File: config.mk
export PLATFORM = asap7
export DESIGN_NAME = bcsa_recovery_unit
export DESIGN_NICKNAME = d
export VERILOG_FILES = /design/src/rtl/bcsa_pkg.sv /design/src/rtl/bcsa_blk_resolve.sv /design/src/rtl/bcsa_recovery_unit.sv
export SDC_FILE = /design/constraint.sdc
export NUM_CORES = 1
export LEC_CHECK = 0
export ABC_AREA = 0
export CORE_MARGIN = 2.5
export CORE_UTILIZATION = 51
export CORNER = BC
export DETAILED_ROUTE_END_ITERATION = 7
export DONT_BUFFER_PORTS = 1
export GPL_ROUTABILITY_DRIVEN = 0
export PLACE_DENSITY = 0.7
export SYNTH_ARGS = -nofsm -noshare
export SYNTH_HDL_FRONTEND = slang
export SYNTH_SLANG_ARGS = --single-unit
File: constraint.sdc
# times in ps, capacitances in fF
create_clock -name clk -period 1110 [get_ports clk]
set_clock_uncertainty 5 [all_clocks]
set_input_delay 222 -clock clk [delete_from_list [all_inputs] [get_ports clk]]
set_output_delay 222 -clock clk [all_outputs]
set_load 1 [all_outputs]
File: src/rtl/bcsa_pkg.sv
// ----------------------------------------------------------------------------
// bcsa_pkg
// Shared definitions for the block carry-select adder recovery unit:
//   - state_t     : recovery FSM states (IDLE, SCAN, DONE)
//   - BLK_W       : width of one adder block (2 bits)
//   - field_count : number of compared fields for a given operand width
//                   (WIDTH/2 two-bit blocks plus the carry-out bit)
// ----------------------------------------------------------------------------
package bcsa_pkg;

    typedef enum logic [1:0] {
        IDLE = 2'd0,
        SCAN = 2'd1,
        DONE = 2'd2
    } state_t;

    localparam int BLK_W = 2;

    function automatic int field_count(input int width);
        return width / BLK_W + 1;
    endfunction

endpackage

File: src/rtl/bcsa_blk_resolve.sv
// ----------------------------------------------------------------------------
// bcsa_blk_resolve
// Combinational resolver for one SCAN cycle: adds BLK_PER_CYC two-bit blocks
// of the operands with a rippling carry and counts the blocks whose exact
// bits differ from the approximate sum.
//
// Ports:
//   a_slc, b_slc  in   operand bits of the current block group
//   approx_slc    in   approximate-sum bits of the same group
//   carry_in      in   carry registered from the previous group
//   exact_bits    out  exact sum bits of the group
//   carry_out     out  carry out of the most significant block
//   mism_cnt      out  number of mismatched blocks in the group
// ----------------------------------------------------------------------------
module bcsa_blk_resolve
    import bcsa_pkg::*;
#(
    parameter  int BLK_PER_CYC = 4,
    localparam int GRP_W       = BLK_PER_CYC * BLK_W,
    localparam int MIS_W       = $clog2(BLK_PER_CYC + 1)
) (
    input  logic [GRP_W-1:0] a_slc,
    input  logic [GRP_W-1:0] b_slc,
    input  logic [GRP_W-1:0] approx_slc,
    input  logic             carry_in,
    output logic [GRP_W-1:0] exact_bits,
    output logic             carry_out,
    output logic [MIS_W-1:0] mism_cnt
);

    logic carry_rip;

    always_comb begin
        carry_rip  = carry_in;
        exact_bits = '0;
        mism_cnt   = '0;
        // NOTE: blocking assignments are deliberate here: carry_rip must take
        // its new value inside the same loop iteration to ripple bit by bit.
        for (int i = 0; i < GRP_W; i++) begin
            exact_bits[i] = a_slc[i] ^ b_slc[i] ^ carry_rip;
            carry_rip     = (a_slc[i] & b_slc[i]) | (carry_rip & (a_slc[i] ^ b_slc[i]));
        end
        carry_out = carry_rip;
        for (int k = 0; k < BLK_PER_CYC; k++) begin
            if (exact_bits[k*BLK_W +: BLK_W] != approx_slc[k*BLK_W +: BLK_W]) begin
                mism_cnt = mism_cnt + MIS_W'(1);
            end
        end
    end

endmodule

File: src/rtl/bcsa_recovery_unit.sv
// ----------------------------------------------------------------------------
// bcsa_recovery_unit
// Variable-latency checker/corrector for the 32-bit block carry-select
// approximate adder. Captures the operands with the approximate sum, resolves
// the exact sum block-serially (BLK_PER_CYC two-bit blocks per SCAN cycle,
// carry registered between cycles) and reports exact sum plus error metrics.
//
// Ports:
//   clk, rst_n            clock, asynchronous active-low reset
//   in_valid / in_ready   operand handshake (in_ready high only in IDLE)
//   a, b                  operands (WIDTH bits)
//   approx_sum            approximate sum under test (WIDTH+1 bits)
//   out_valid / out_ready result handshake; results hold until accepted
//   exact_sum             exact a+b (WIDTH+1 bits)
//   err                   exact_sum != approx_sum
//   err_mag               |exact_sum - approx_sum|
//   err_blocks            number of mismatched fields (blocks + carry-out)
//   stat_ops, stat_errs   saturating completed/erroneous operation counters
//
// Optional feature macro: BCSA_ERR_STATS_EN
//   defined   : stat_ops / stat_errs count DONE handshakes (all / err=1)
//   undefined : no counter registers, both outputs tied to 0
// ----------------------------------------------------------------------------
module bcsa_recovery_unit
    import bcsa_pkg::*;
#(
    parameter  int WIDTH       = 32,
    parameter  int BLK_PER_CYC = 4,
    localparam int CNT_W       = $clog2(field_count(WIDTH) + 1)
) (
    input  logic             clk,
    input  logic             rst_n,
    input  logic             in_valid,
    output logic             in_ready,
    input  logic [WIDTH-1:0] a,
    input  logic [WIDTH-1:0] b,
    input  logic [WIDTH:0]   approx_sum,
    output logic             out_valid,
    input  logic             out_ready,
    output logic [WIDTH:0]   exact_sum,
    output logic             err,
    output logic [WIDTH:0]   err_mag,
    output logic [CNT_W-1:0] err_blocks,
    output logic [31:0]      stat_ops,
    output logic [31:0]      stat_errs
);

    localparam int GRP_W    = BLK_PER_CYC * BLK_W;
    localparam int SCAN_CYC = WIDTH / GRP_W;
    localparam int IDX_W    = (SCAN_CYC > 1) ? $clog2(SCAN_CYC) : 1;
    localparam int MIS_W    = $clog2(BLK_PER_CYC + 1);

    generate
        if ((WIDTH <= 0) || (BLK_PER_CYC <= 0) || ((WIDTH % GRP_W) != 0)) begin : g_bad_width
            $error("bcsa_recovery_unit: WIDTH must be a positive multiple of 2*BLK_PER_CYC");
        end
    endgenerate

    // ------------------------------------------------------------------
    // State and datapath registers
    // ------------------------------------------------------------------
    state_t             state_q, state_d;
    logic               in_ready_q, in_ready_d;
    logic               out_valid_q, out_valid_d;
    logic [WIDTH-1:0]   a_q, a_d;
    logic [WIDTH-1:0]   b_q, b_d;
    logic [WIDTH:0]     apx_q, apx_d;
    logic               carry_q, carry_d;
    logic [IDX_W-1:0]   idx_q, idx_d;
    logic [CNT_W-1:0]   cnt_q, cnt_d;
    logic [WIDTH-1:0]   acc_q, acc_d;
    logic [WIDTH:0]     exact_q, exact_d;
    logic               err_q, err_d;
    logic [WIDTH:0]     err_mag_q, err_mag_d;
    logic [CNT_W-1:0]   err_blocks_q, err_blocks_d;

    // ------------------------------------------------------------------
    // Current block group: constant part-selects steered by the group index
    // ------------------------------------------------------------------
    logic [GRP_W-1:0]   grp_a, grp_b, grp_apx;
    logic [GRP_W-1:0]   blk_exact;
    logic               blk_co;
    logic [MIS_W-1:0]   blk_mis;

    always_comb begin
        grp_a   = '0;
        grp_b   = '0;
        grp_apx = '0;
        for (int g = 0; g < SCAN_CYC; g++) begin
            if (idx_q == IDX_W'(g)) begin
                grp_a   = a_q[g*GRP_W +: GRP_W];
                grp_b   = b_q[g*GRP_W +: GRP_W];
                grp_apx = apx_q[g*GRP_W +: GRP_W];
            end
        end
    end

    bcsa_blk_resolve #(
        .BLK_PER_CYC (BLK_PER_CYC)
    ) u_resolve (
        .a_slc      (grp_a),
        .b_slc      (grp_b),
        .approx_slc (grp_apx),
        .carry_in   (carry_q),
        .exact_bits (blk_exact),
        .carry_out  (blk_co),
        .mism_cnt   (blk_mis)
    );

    // Partial sum with the current group inserted, and the full-width view
    // used on the last SCAN cycle.
    logic [WIDTH-1:0]   acc_nx;
    logic [WIDTH:0]     exact_nx;
    logic [CNT_W-1:0]   total_mis;

    always_comb begin
        acc_nx = acc_q;
        for (int g = 0; g < SCAN_CYC; g++) begin
            if (idx_q == IDX_W'(g)) begin
                acc_nx[g*GRP_W +: GRP_W] = blk_exact;
            end
        end
        exact_nx  = {blk_co, acc_nx};
        // Carry-out bit counts as the extra compared field.
        total_mis = cnt_q + CNT_W'(blk_mis) + CNT_W'(blk_co != apx_q[WIDTH]);
    end

    logic out_hs;
    assign out_hs = (state_q == DONE) && out_valid_q && out_ready;

    // ------------------------------------------------------------------
    // Next-state logic
    // ------------------------------------------------------------------
    always_comb begin
        // NOTE: every _d starts from its _q value so no path leaves a signal
        // unassigned; otherwise this block would infer latches.
        state_d      = state_q;
        in_ready_d   = in_ready_q;
        out_valid_d  = out_valid_q;
        a_d          = a_q;
        b_d          = b_q;
        apx_d        = apx_q;
        carry_d      = carry_q;
        idx_d        = idx_q;
        cnt_d        = cnt_q;
        acc_d        = acc_q;
        exact_d      = exact_q;
        err_d        = err_q;
        err_mag_d    = err_mag_q;
        err_blocks_d = err_blocks_q;

        unique case (state_q)
            IDLE: begin
                if (in_valid && in_ready_q) begin
                    a_d        = a;
                    b_d        = b;
                    apx_d      = approx_sum;
                    carry_d    = 1'b0;
                    idx_d      = '0;
                    cnt_d      = '0;
                    acc_d      = '0;
                    in_ready_d = 1'b0;
                    state_d    = SCAN;
                end
            end
            SCAN: begin
                carry_d = blk_co;
                acc_d   = acc_nx;
                cnt_d   = cnt_q + CNT_W'(blk_mis);
                idx_d   = idx_q + IDX_W'(1);
                if (idx_q == IDX_W'(SCAN_CYC - 1)) begin
                    exact_d      = exact_nx;
                    err_mag_d    = (exact_nx >= apx_q) ? (exact_nx - apx_q) : (apx_q - exact_nx);
                    err_blocks_d = total_mis;
                    err_d        = (total_mis != '0);
                    out_valid_d  = 1'b1;
                    state_d      = DONE;
                end
            end
            DONE: begin
                if (out_ready) begin
                    out_valid_d = 1'b0;
                    in_ready_d  = 1'b1;
                    state_d     = IDLE;
                end
            end
            default: begin
                out_valid_d = 1'b0;
                in_ready_d  = 1'b1;
                state_d     = IDLE;
            end
        endcase
    end

`ifdef BCSA_ERR_STATS_EN
    logic [31:0] stat_ops_q, stat_ops_d;
    logic [31:0] stat_errs_q, stat_errs_d;

    always_comb begin
        stat_ops_d  = stat_ops_q;
        stat_errs_d = stat_errs_q;
        if (out_hs) begin
            if (stat_ops_q != 32'hFFFF_FFFF) begin
                stat_ops_d = stat_ops_q + 32'd1;
            end
            if (err_q && (stat_errs_q != 32'hFFFF_FFFF)) begin
                stat_errs_d = stat_errs_q + 32'd1;
            end
        end
    end
`endif

    // ------------------------------------------------------------------
    // Registers
    // ------------------------------------------------------------------
    always_ff @(posedge clk or negedge rst_n) begin
        if (!rst_n) begin
            state_q      <= IDLE;
            in_ready_q   <= 1'b1;
            out_valid_q  <= 1'b0;
            // NOTE: datapath registers are reset as well, so a reset mid-SCAN
            // leaves no trace of the discarded operation on the outputs.
            a_q          <= '0;
            b_q          <= '0;
            apx_q        <= '0;
            carry_q      <= 1'b0;
            idx_q        <= '0;
            cnt_q        <= '0;
            acc_q        <= '0;
            exact_q      <= '0;
            err_q        <= 1'b0;
            err_mag_q    <= '0;
            err_blocks_q <= '0;
`ifdef BCSA_ERR_STATS_EN
            stat_ops_q   <= '0;
            stat_errs_q  <= '0;
`endif
        end else begin
            state_q      <= state_d;
            in_ready_q   <= in_ready_d;
            out_valid_q  <= out_valid_d;
            a_q          <= a_d;
            b_q          <= b_d;
            apx_q        <= apx_d;
            carry_q      <= carry_d;
            idx_q        <= idx_d;
            cnt_q        <= cnt_d;
            acc_q        <= acc_d;
            exact_q      <= exact_d;
            err_q        <= err_d;
            err_mag_q    <= err_mag_d;
            err_blocks_q <= err_blocks_d;
`ifdef BCSA_ERR_STATS_EN
            stat_ops_q   <= stat_ops_d;
            stat_errs_q  <= stat_errs_d;
`endif
        end
    end

    assign in_ready   = in_ready_q;
    assign out_valid  = out_valid_q;
    assign exact_sum  = exact_q;
    assign err        = err_q;
    assign err_mag    = err_mag_q;
    assign err_blocks = err_blocks_q;

`ifdef BCSA_ERR_STATS_EN
    assign stat_ops   = stat_ops_q;
    assign stat_errs  = stat_errs_q;
`else
    assign stat_ops   = 32'd0;
    assign stat_errs  = 32'd0;
`endif

endmodule

==> impl_metrics.yaml, run 1 <==
setup_path:
  crit_fanout: 89
  reg2reg_depth: 31
  cp-start-kind: "flip-flop"
  cp_num_cells: 31
  worst_setup_path_end_kind: "flip-flop"
  crit_family: "adder cells"
  crit_path_top_delay_cell: "FAx1"
  critPathRequiredTime_ps: 1167
  path_class: "flip-flop to flip-flop"
  critPathBufInv: 9
  cp_common_cell: "FAx1"
  max_stage_delay_ps: 130
  crit_arrival_ps: 1028
yosys:
  syn_area_sq_um: 230
  netlist_instances: 1797
  synthTopCellsByArea: "DFFASRHQNx1 35%, AO21x1 9.1%, NOR2x1 6.4%"
  yosys.area_share.simple_pct: 21.6
  ys_warn_count: 1
  syn_avg_cell_area_sq_um: 0.128
  synth_compound_area_share_pct: 27.6
  yosys_most_used_dff: "DFFASRHQNx1"
  async_flop_share_pct: 100
  synth_xor_xnor_area_share_pct: 3.56
  ys_types: 48
  yosysTopAreaCell: "DFFASRHQNx1"
  synth-seq-cells: 213
  synth_comb_area_leader: "compound AO/OA/AOI/OAI gates"
  yosysMostFrequentCell: "AO21x1"
  ys_seq_area_share_pct: 35.1
  synth_fa_ha_area_share_pct: 2.65
  synth.top_cell.area_share_pct: 35.1
  synth_commonest_cells: "239 x AO21x1, 213 x DFFASRHQNx1, 175 x INVx1"
timing:
  slew_headroom_pct: 11.2
  setup_tns_ps: 0
  setup_viol: 0
  rsz0062_at_grt: "no"
  hold_violations: 0
  drv_slew: 0
  period_share_pct: 87.4
  tightest_slew_ps: 284
  final_period_minus_worst_setup_slack_ps: 971
  worst_slack_ps: 139
  max_freq_mhz: 1030
grt:
  grt.total_usage_pct: 9.83
  grt_max_degree: 102
  grt.overflow.total: 0
  grt_pass1_wl_um: 8760
  grt_pass1_vias: 14600
die:
  die_h_um: 26.2
  core_sq_um: 440
  die_area_sq_um: 689
  start_util_pct: 52.3
  ioPinCount: 239
  die_x_um: 26.2
  rows: 77
clocking:
  clock_sinks: 213
  hold_buffers: 0
  clk_latency_ps: 77
  cts_setup_buffers: 0
  cts_buffer_depth: 3
  cts_tree: "done"
  cts.htree.levels: 1
  cts_made_buffers: 25
  cts_root_buffer: "BUFx4"
  clk_pin_slew_ps: 13
  cts_resized: 0
finish:
  syn2layout_area_growth_pct: 5.11
  antenna_cells: 0
  fillers: 2368
  nets: 2043
  layout.cells.non_filler: 2104
  layout-drive-gt1-share_pct: 24.3
routing:
  post_drt_via_cell_ratio: 8.11
  drt_iter0_markers: 503
  vias: 17100
  wl_per_cell_um: 2.82
  postRouteAntennaNets: 0
  dr.pass1.iters: 4
  wirelength_um: 5940
  drc: 0
place:
  dp_slack_ps: 171
  place_inst: 2059
  post-dp-hpwl_um: 4550
  port_buffers: 0
hold_path:
  hp-class: "flip-flop to flip-flop"
  whs_path_depth: 1
run_status:
  status: "finished, final reports clean"
run:
  cap_violations: 0
==> sequential cells by signal, summed over array words and instances, names as in the netlist <==
name,flops
cnt_q,5
err_blocks,5
in_ready,1
out_valid,1
apx_q,33
idx_q,2
err,1
exact_sum,33
err_mag,33
state_q,2
a_q,32
carry_q,1
acc_q,32
b_q,32
==> layer usage <==
layer	part of all wire (%)	wire length [um]	global-route usage [%]	up-vias
M1	-	-	-	6110
M2	35	2070	22.2	9422
M3	46	2740	18.8	1335
M4	14	855	4.50	192
M5	4.5	270	2.76	2
M6	0	0	0	0
M7	0	0	0	-
==> kinds of logic after synthesis <==
group           count (synthesis)
flops                         213
compound gates                582
xor+xnor                       51
other cells                     2
simple gates                  545
buf+inv                       363
fa+ha+maj                      41
==> final cells by class <==
cell class / count / area [sq um] / share of cell area, %
Clock buffer: 41 / 6.62 / 2.74
Clock inverter: 4 / 0.335 / 0.139
Inverter: 177 / 7.81 / 3.23
Multi-Input combinational cell: 1219 / 128 / 52.8
Sequential cell: 213 / 80.7 / 33.4
Tap cell: 154 / 4.49 / 1.86
Tie cell: 277 / 12.1 / 5.01
Timing Repair Buffer: 19 / 2.13 / 0.880
==> worst paths after layout <==
kind / from / end / slack, ps
max: idx_q[0] / err_blocks[3] / 139
min: in_ready / in_ready / 34
max reg2reg: idx_q[0] / err_blocks[3] / 139
min reg2reg: in_ready / in_ready / 34
max in group asynchronous: rst_n / a_q[25] / 786
min in group asynchronous: rst_n / err_mag[23] / 146
==> per-stage QoR <==
step / hold slack (ps) / util [%] / cell area [sq um]
after floorplan: 31.9 / - / 242
after global placement: 32.9 / 53.4 / 235
after detailed placement: 33.2 / 53.4 / 235
after CTS: 34.2 / 55.0 / 242
after global routing: 35.1 / 55.0 / 242
final: 33.8 / 55.0 / 242
==> placed cells by master (no fill, tap or decap), drive strengths merged, types with 2 or more instances in the layout <==
cell type,Yosys,final
AO21,239,239
DFFASRHQN,213,213
TIEHI,1,213
INV,177,181
NOR2,169,169
OA21,92,92
OA211,79,79
NAND2,78,78
OR2,70,70
TIELO,1,64
BUF,186,60
AND2,55,55
AND4,52,52
AOI21,44,44
OAI21,40,40
OR4,39,39
XNOR2,39,39
OR3,38,38
AND3,32,32
MAJ,31,31
AO32,29,29
OAI22,13,13
AOI211,12,12
XOR2,12,12
FA,10,10
AO211,9,9
NAND3,5,5
OR5,4,4
AOI221,4,4
OA22,4,4
OA31,4,4
AO31,4,4
OA221,3,3
AND5,2,2
AO22,2,2
Power of run 1 is left out: the tool's default activity adds up to more than one toggle a clock period on the data nets, which glitch-free logic cannot reach.
==> inputs of run 2 (changes only) <==
Clock period 1110 ps to 1240 ps, I/O delays scaled along.
==> impl_metrics.yaml, run 2 (same netlist as run 1, synthesis figures left out) <==
timing:
  fin_hold_ws_ps: 33.6
  tightest_slew_ps: 303
  hold_violations: 0
  max_freq_mhz: 1010
  slew_headroom_pct: 5.47
  drv_slew: 0
  period_share_pct: 80.1
  setup_viol: 0
  setup_tns_ps: 0
  rsz0062_at_grt: "no"
  final_period_minus_worst_setup_slack_ps: 993
hold_path:
  hp-start: "in_ready"
  whs_path_depth: 1
  hp-class: "flip-flop to flip-flop"
  min_to: "in_ready"
routing:
  wl_m3_um: 2730
  m4_length_um: 827
  drt_iter0_markers: 622
  post_drt_via_cell_ratio: 8.10
  postRouteAntennaNets: 0
  wl_per_cell_um: 2.81
  drc: 0
  dr.pass1.iters: 4
  vias: 17000
  m2_length_um: 2100
  wirelength_um: 5920
grt:
  grt_pass1_vias: 14500
  grt_pass1_wl_um: 8710
  grt_max_degree: 140
  grt.overflow.total: 0
  grt.total_usage_pct: 9.77
die:
  start_util_pct: 52.3
  die_area_sq_um: 689
  core_sq_um: 440
  rows: 77
  ioPinCount: 239
  die_x_um: 26.2
  die_h_um: 26.2
finish:
  layout-drive-gt1-share_pct: 24.2
  multi_input_area_sq_um: 128
  nets: 2039
  ff_latch_area_sq_um: 80.7
  antenna_cells: 0
  mostFrequentLayoutCell: "AO21x1"
  final_core_util_pct: 55.0
  fillers: 2378
  syn2layout_area_growth_pct: 5.07
  fin_area_sq_um: 242
  mostFrequentLayoutCells: "239 x AO21x1, 213 x DFFASRHQNx1, 213 x TIEHIx1"
setup_path:
  reg2reg_to: "err_blocks[3]"
  path_class: "flip-flop to flip-flop"
  cp-start-kind: "flip-flop"
  crit_path_top_delay_cell: "FAx1"
  reg2reg_depth: 30
  cp_common_cell: "FAx1"
  max_stage_delay_ps: 141
  critPathRequiredTime_ps: 1295
  reg2reg_setup_slack_ps: 247
  crit_fanout: 69
  timing.rr.start: "idx_q[0]"
  worst_setup_path_end_kind: "flip-flop"
  crit_arrival_ps: 1048
place:
  post-dp-hpwl_um: 4510
  placed_area_sq_um: 235
  port_buffers: 0
clocking:
  cts_setup_buffers: 0
  clock_sinks: 213
  cts_root_buffer: "BUFx4"
  hold_buffers: 0
  cts_tree: "done"
  cts_made_buffers: 26
  clk_pin_slew_ps: 12
  cts.htree.levels: 1
  cts_resized: 0
  cts_buffer_depth: 3
  clk_latency_ps: 77
run_status:
  status: "finished, final reports clean"
run:
  cap_violations: 0
run 2: cell types whose count changed in the layout (fill, tap and decap cells not counted):
cell / delta
BUFx3: -6
BUFx2: +4
BUFx6f: +1
BUFx8: +1
INVx3: -1
INVx6: -1
run 2: worst max-delay path by stage:
| stage | cells past startpoint | start | to |
|---|---|---|---|
| global placement | 30 | idx_q[0] | err_blocks[3] |
| CTS | 30 | idx_q[0] | err_blocks[3] |
| global route | 30 | idx_q[0] | err_blocks[3] |
| finish | 30 | idx_q[0] | err_blocks[3] |
| detailed placement | 30 | idx_q[0] | err_blocks[3] |
| floorplan | 35 | idx_q[1] | err_blocks[3] |
run 2: layout make-up:
type	instances	area share, %
clock inverter	2	0.0603
inverter	177	3.23
sequential	213	33.4
tie	277	5.01
tap	154	1.86
clock buffer	46	2.93
multi-input combinational	1219	52.8
timing repair buffer	14	0.723
run 2: stage by stage:
| step | instances | setup WS [ps] |
|---|---|---|
| 5_1_grt | 2102 | 212 |
| 6_report | 2102 | 247 |
| 4_1_cts | 2102 | 258 |
| 3_3_place_gp | 2054 | 265 |
| 3_5_place_dp | 2054 | 263 |
| 2_1_floorplan | 2072 | 398 |
run 2: critical path: cells and delay by family (launching register included):
family                     cells  cell delay (ps)
xor gates and xnor gates       4              103
DFF                            1               99
AOI/OAI and AO/OA              3               90
and+or+nand+nor                5              121
adders and majority gates     10              362
buffers and inverters          8              180
run 2: per-layer routing:
layer | track usage [%] | vias to the layer above | part of all wire (%)
M1 | - | 6103 | -
M2 | 22.5 | 9413 | 36
M3 | 18.5 | 1319 | 46
M4 | 4.23 | 189 | 14
M5 | 2.71 | 0 | 4.3
M6 | 0 | 0 | 0
M7 | 0 | - | 0
Power of run 2 is left out for the same reason.
==> inputs of run 3 (changes only) <==
Settings changed: PLACE_DENSITY 0.7 to 0.72.
Clock period 1240 ps to 810 ps, I/O delays scaled along.
==> impl_metrics.yaml, run 3 (same netlist as run 1, synthesis figures left out) <==
run_status:
  status: "finished, final reports clean"
hold_path:
  hp-class: "flip-flop to flip-flop"
timing:
  final_period_minus_worst_setup_slack_ps: 781
  hold_violations: 0
  rsz0062_at_grt: "no"
  setup_viol: 0
  period_share_pct: 96.4
  slew_headroom_pct: 28.3
  max_freq_mhz: 1280
  worst_slack_ps: 28.8
  setup_tns_ps: 0
  fin_hold_ws_ps: 33.7
  tightest_slew_ps: 229
  drv_slew: 0
grt:
  gr-usage-m4_pct: 4.87
  grt.total_usage_pct: 9.89
  grt-busiest-layer: "M2"
  grt_max_degree: 146
  grt.overflow.total: 0
  grt_pass1_wl_um: 8800
  grt_pass1_vias: 14700
  use_m3_pct: 18.3
  m2_usage_pct: 22.4
clocking:
  cts_tree: "done"
  cts_made_buffers: 26
  clk_latency_ps: 81
  cts_setup_buffers: 0
  clock_sinks: 213
  cts_root_buffer: "BUFx4"
  hold_buffers: 0
  cts_buffer_depth: 3
  cts_resized: 0
  cts.htree.levels: 1
  clk_pin_slew_ps: 13
routing:
  m4_length_um: 892
  wirelength_um: 5960
  wl_m3_um: 2700
  vias: 17200
  drc: 0
  drt_iter0_markers: 479
  post_drt_via_cell_ratio: 8.17
  dr.pass1.iters: 4
  wl_per_cell_um: 2.82
  postRouteAntennaNets: 0
  m2_length_um: 2050
finish:
  syn2layout_area_growth_pct: 5.62
  mostFrequentLayoutCell: "AO21x1"
  antenna_cells: 0
  layout-drive-gt1-share_pct: 24.5
  nets: 2048
  final_core_util_pct: 55.3
  mostFrequentLayoutCells: "239 x AO21x1, 213 x DFFASRHQNx1, 213 x TIEHIx1"
setup_path:
  critPathBufInv: 8
  path_class: "flip-flop to flip-flop"
  crit_family: "simple AND/OR/NAND/NOR gates"
  crit_path_top_delay_cell: "DFFASRHQNx1"
  worst_setup_path_end_kind: "flip-flop"
  crit_arrival_ps: 837
  crit_fanout: 40
  cp-start-kind: "flip-flop"
  critPathRequiredTime_ps: 866
  max_stage_delay_ps: 70
  cp_common_cell: "FAx1"
die:
  die_h_um: 26.2
  core_sq_um: 440
  start_util_pct: 52.3
  ioPinCount: 239
  die_x_um: 26.2
  rows: 77
  die_area_sq_um: 689
place:
  post-dp-hpwl_um: 4580
  dp_slack_ps: 44.7
  port_buffers: 0
run:
  cap_violations: 0
## run 3: worst paths after layout
check	from	end	slack [ps]	cells after the start
max in group asynchronous	rst_n	a_q[18]	588	2
max	idx_q[1]	err_mag[31]	29	27
max reg2reg	idx_q[1]	err_mag[31]	29	27
min in group asynchronous	rst_n	err_mag[30]	83	1
min	in_ready	in_ready	34	1
min reg2reg	in_ready	in_ready	34	1
## run 3: per-layer routing
layer	vias up	share of wire, %
M1	6121	-
M2	9488	34
M3	1410	45
M4	213	15
M5	8	5.2
M6	0	0.084
M7	-	0
## run 3: metrics by stage
step / instances / area, sq um
6_report: 2111 / 243
5_1_grt: 2111 / 243
4_1_cts: 2111 / 243
3_5_place_dp: 2063 / 236
3_3_place_gp: 2063 / 236
2_1_floorplan: 2072 / 243
## run 3: layout make-up
cell class | instances | area [sq um]
Sequential cell | 213 | 80.7
Tie cell | 277 | 12.1
Inverter | 177 | 7.81
Tap cell | 154 | 4.49
Multi-Input combinational cell | 1219 | 128
Clock buffer | 46 | 7.25
Fill cell | 2387 | 197
Clock inverter | 2 | 0.423
Timing Repair Buffer | 23 | 2.60
Power of run 3 is left out for the same reason.
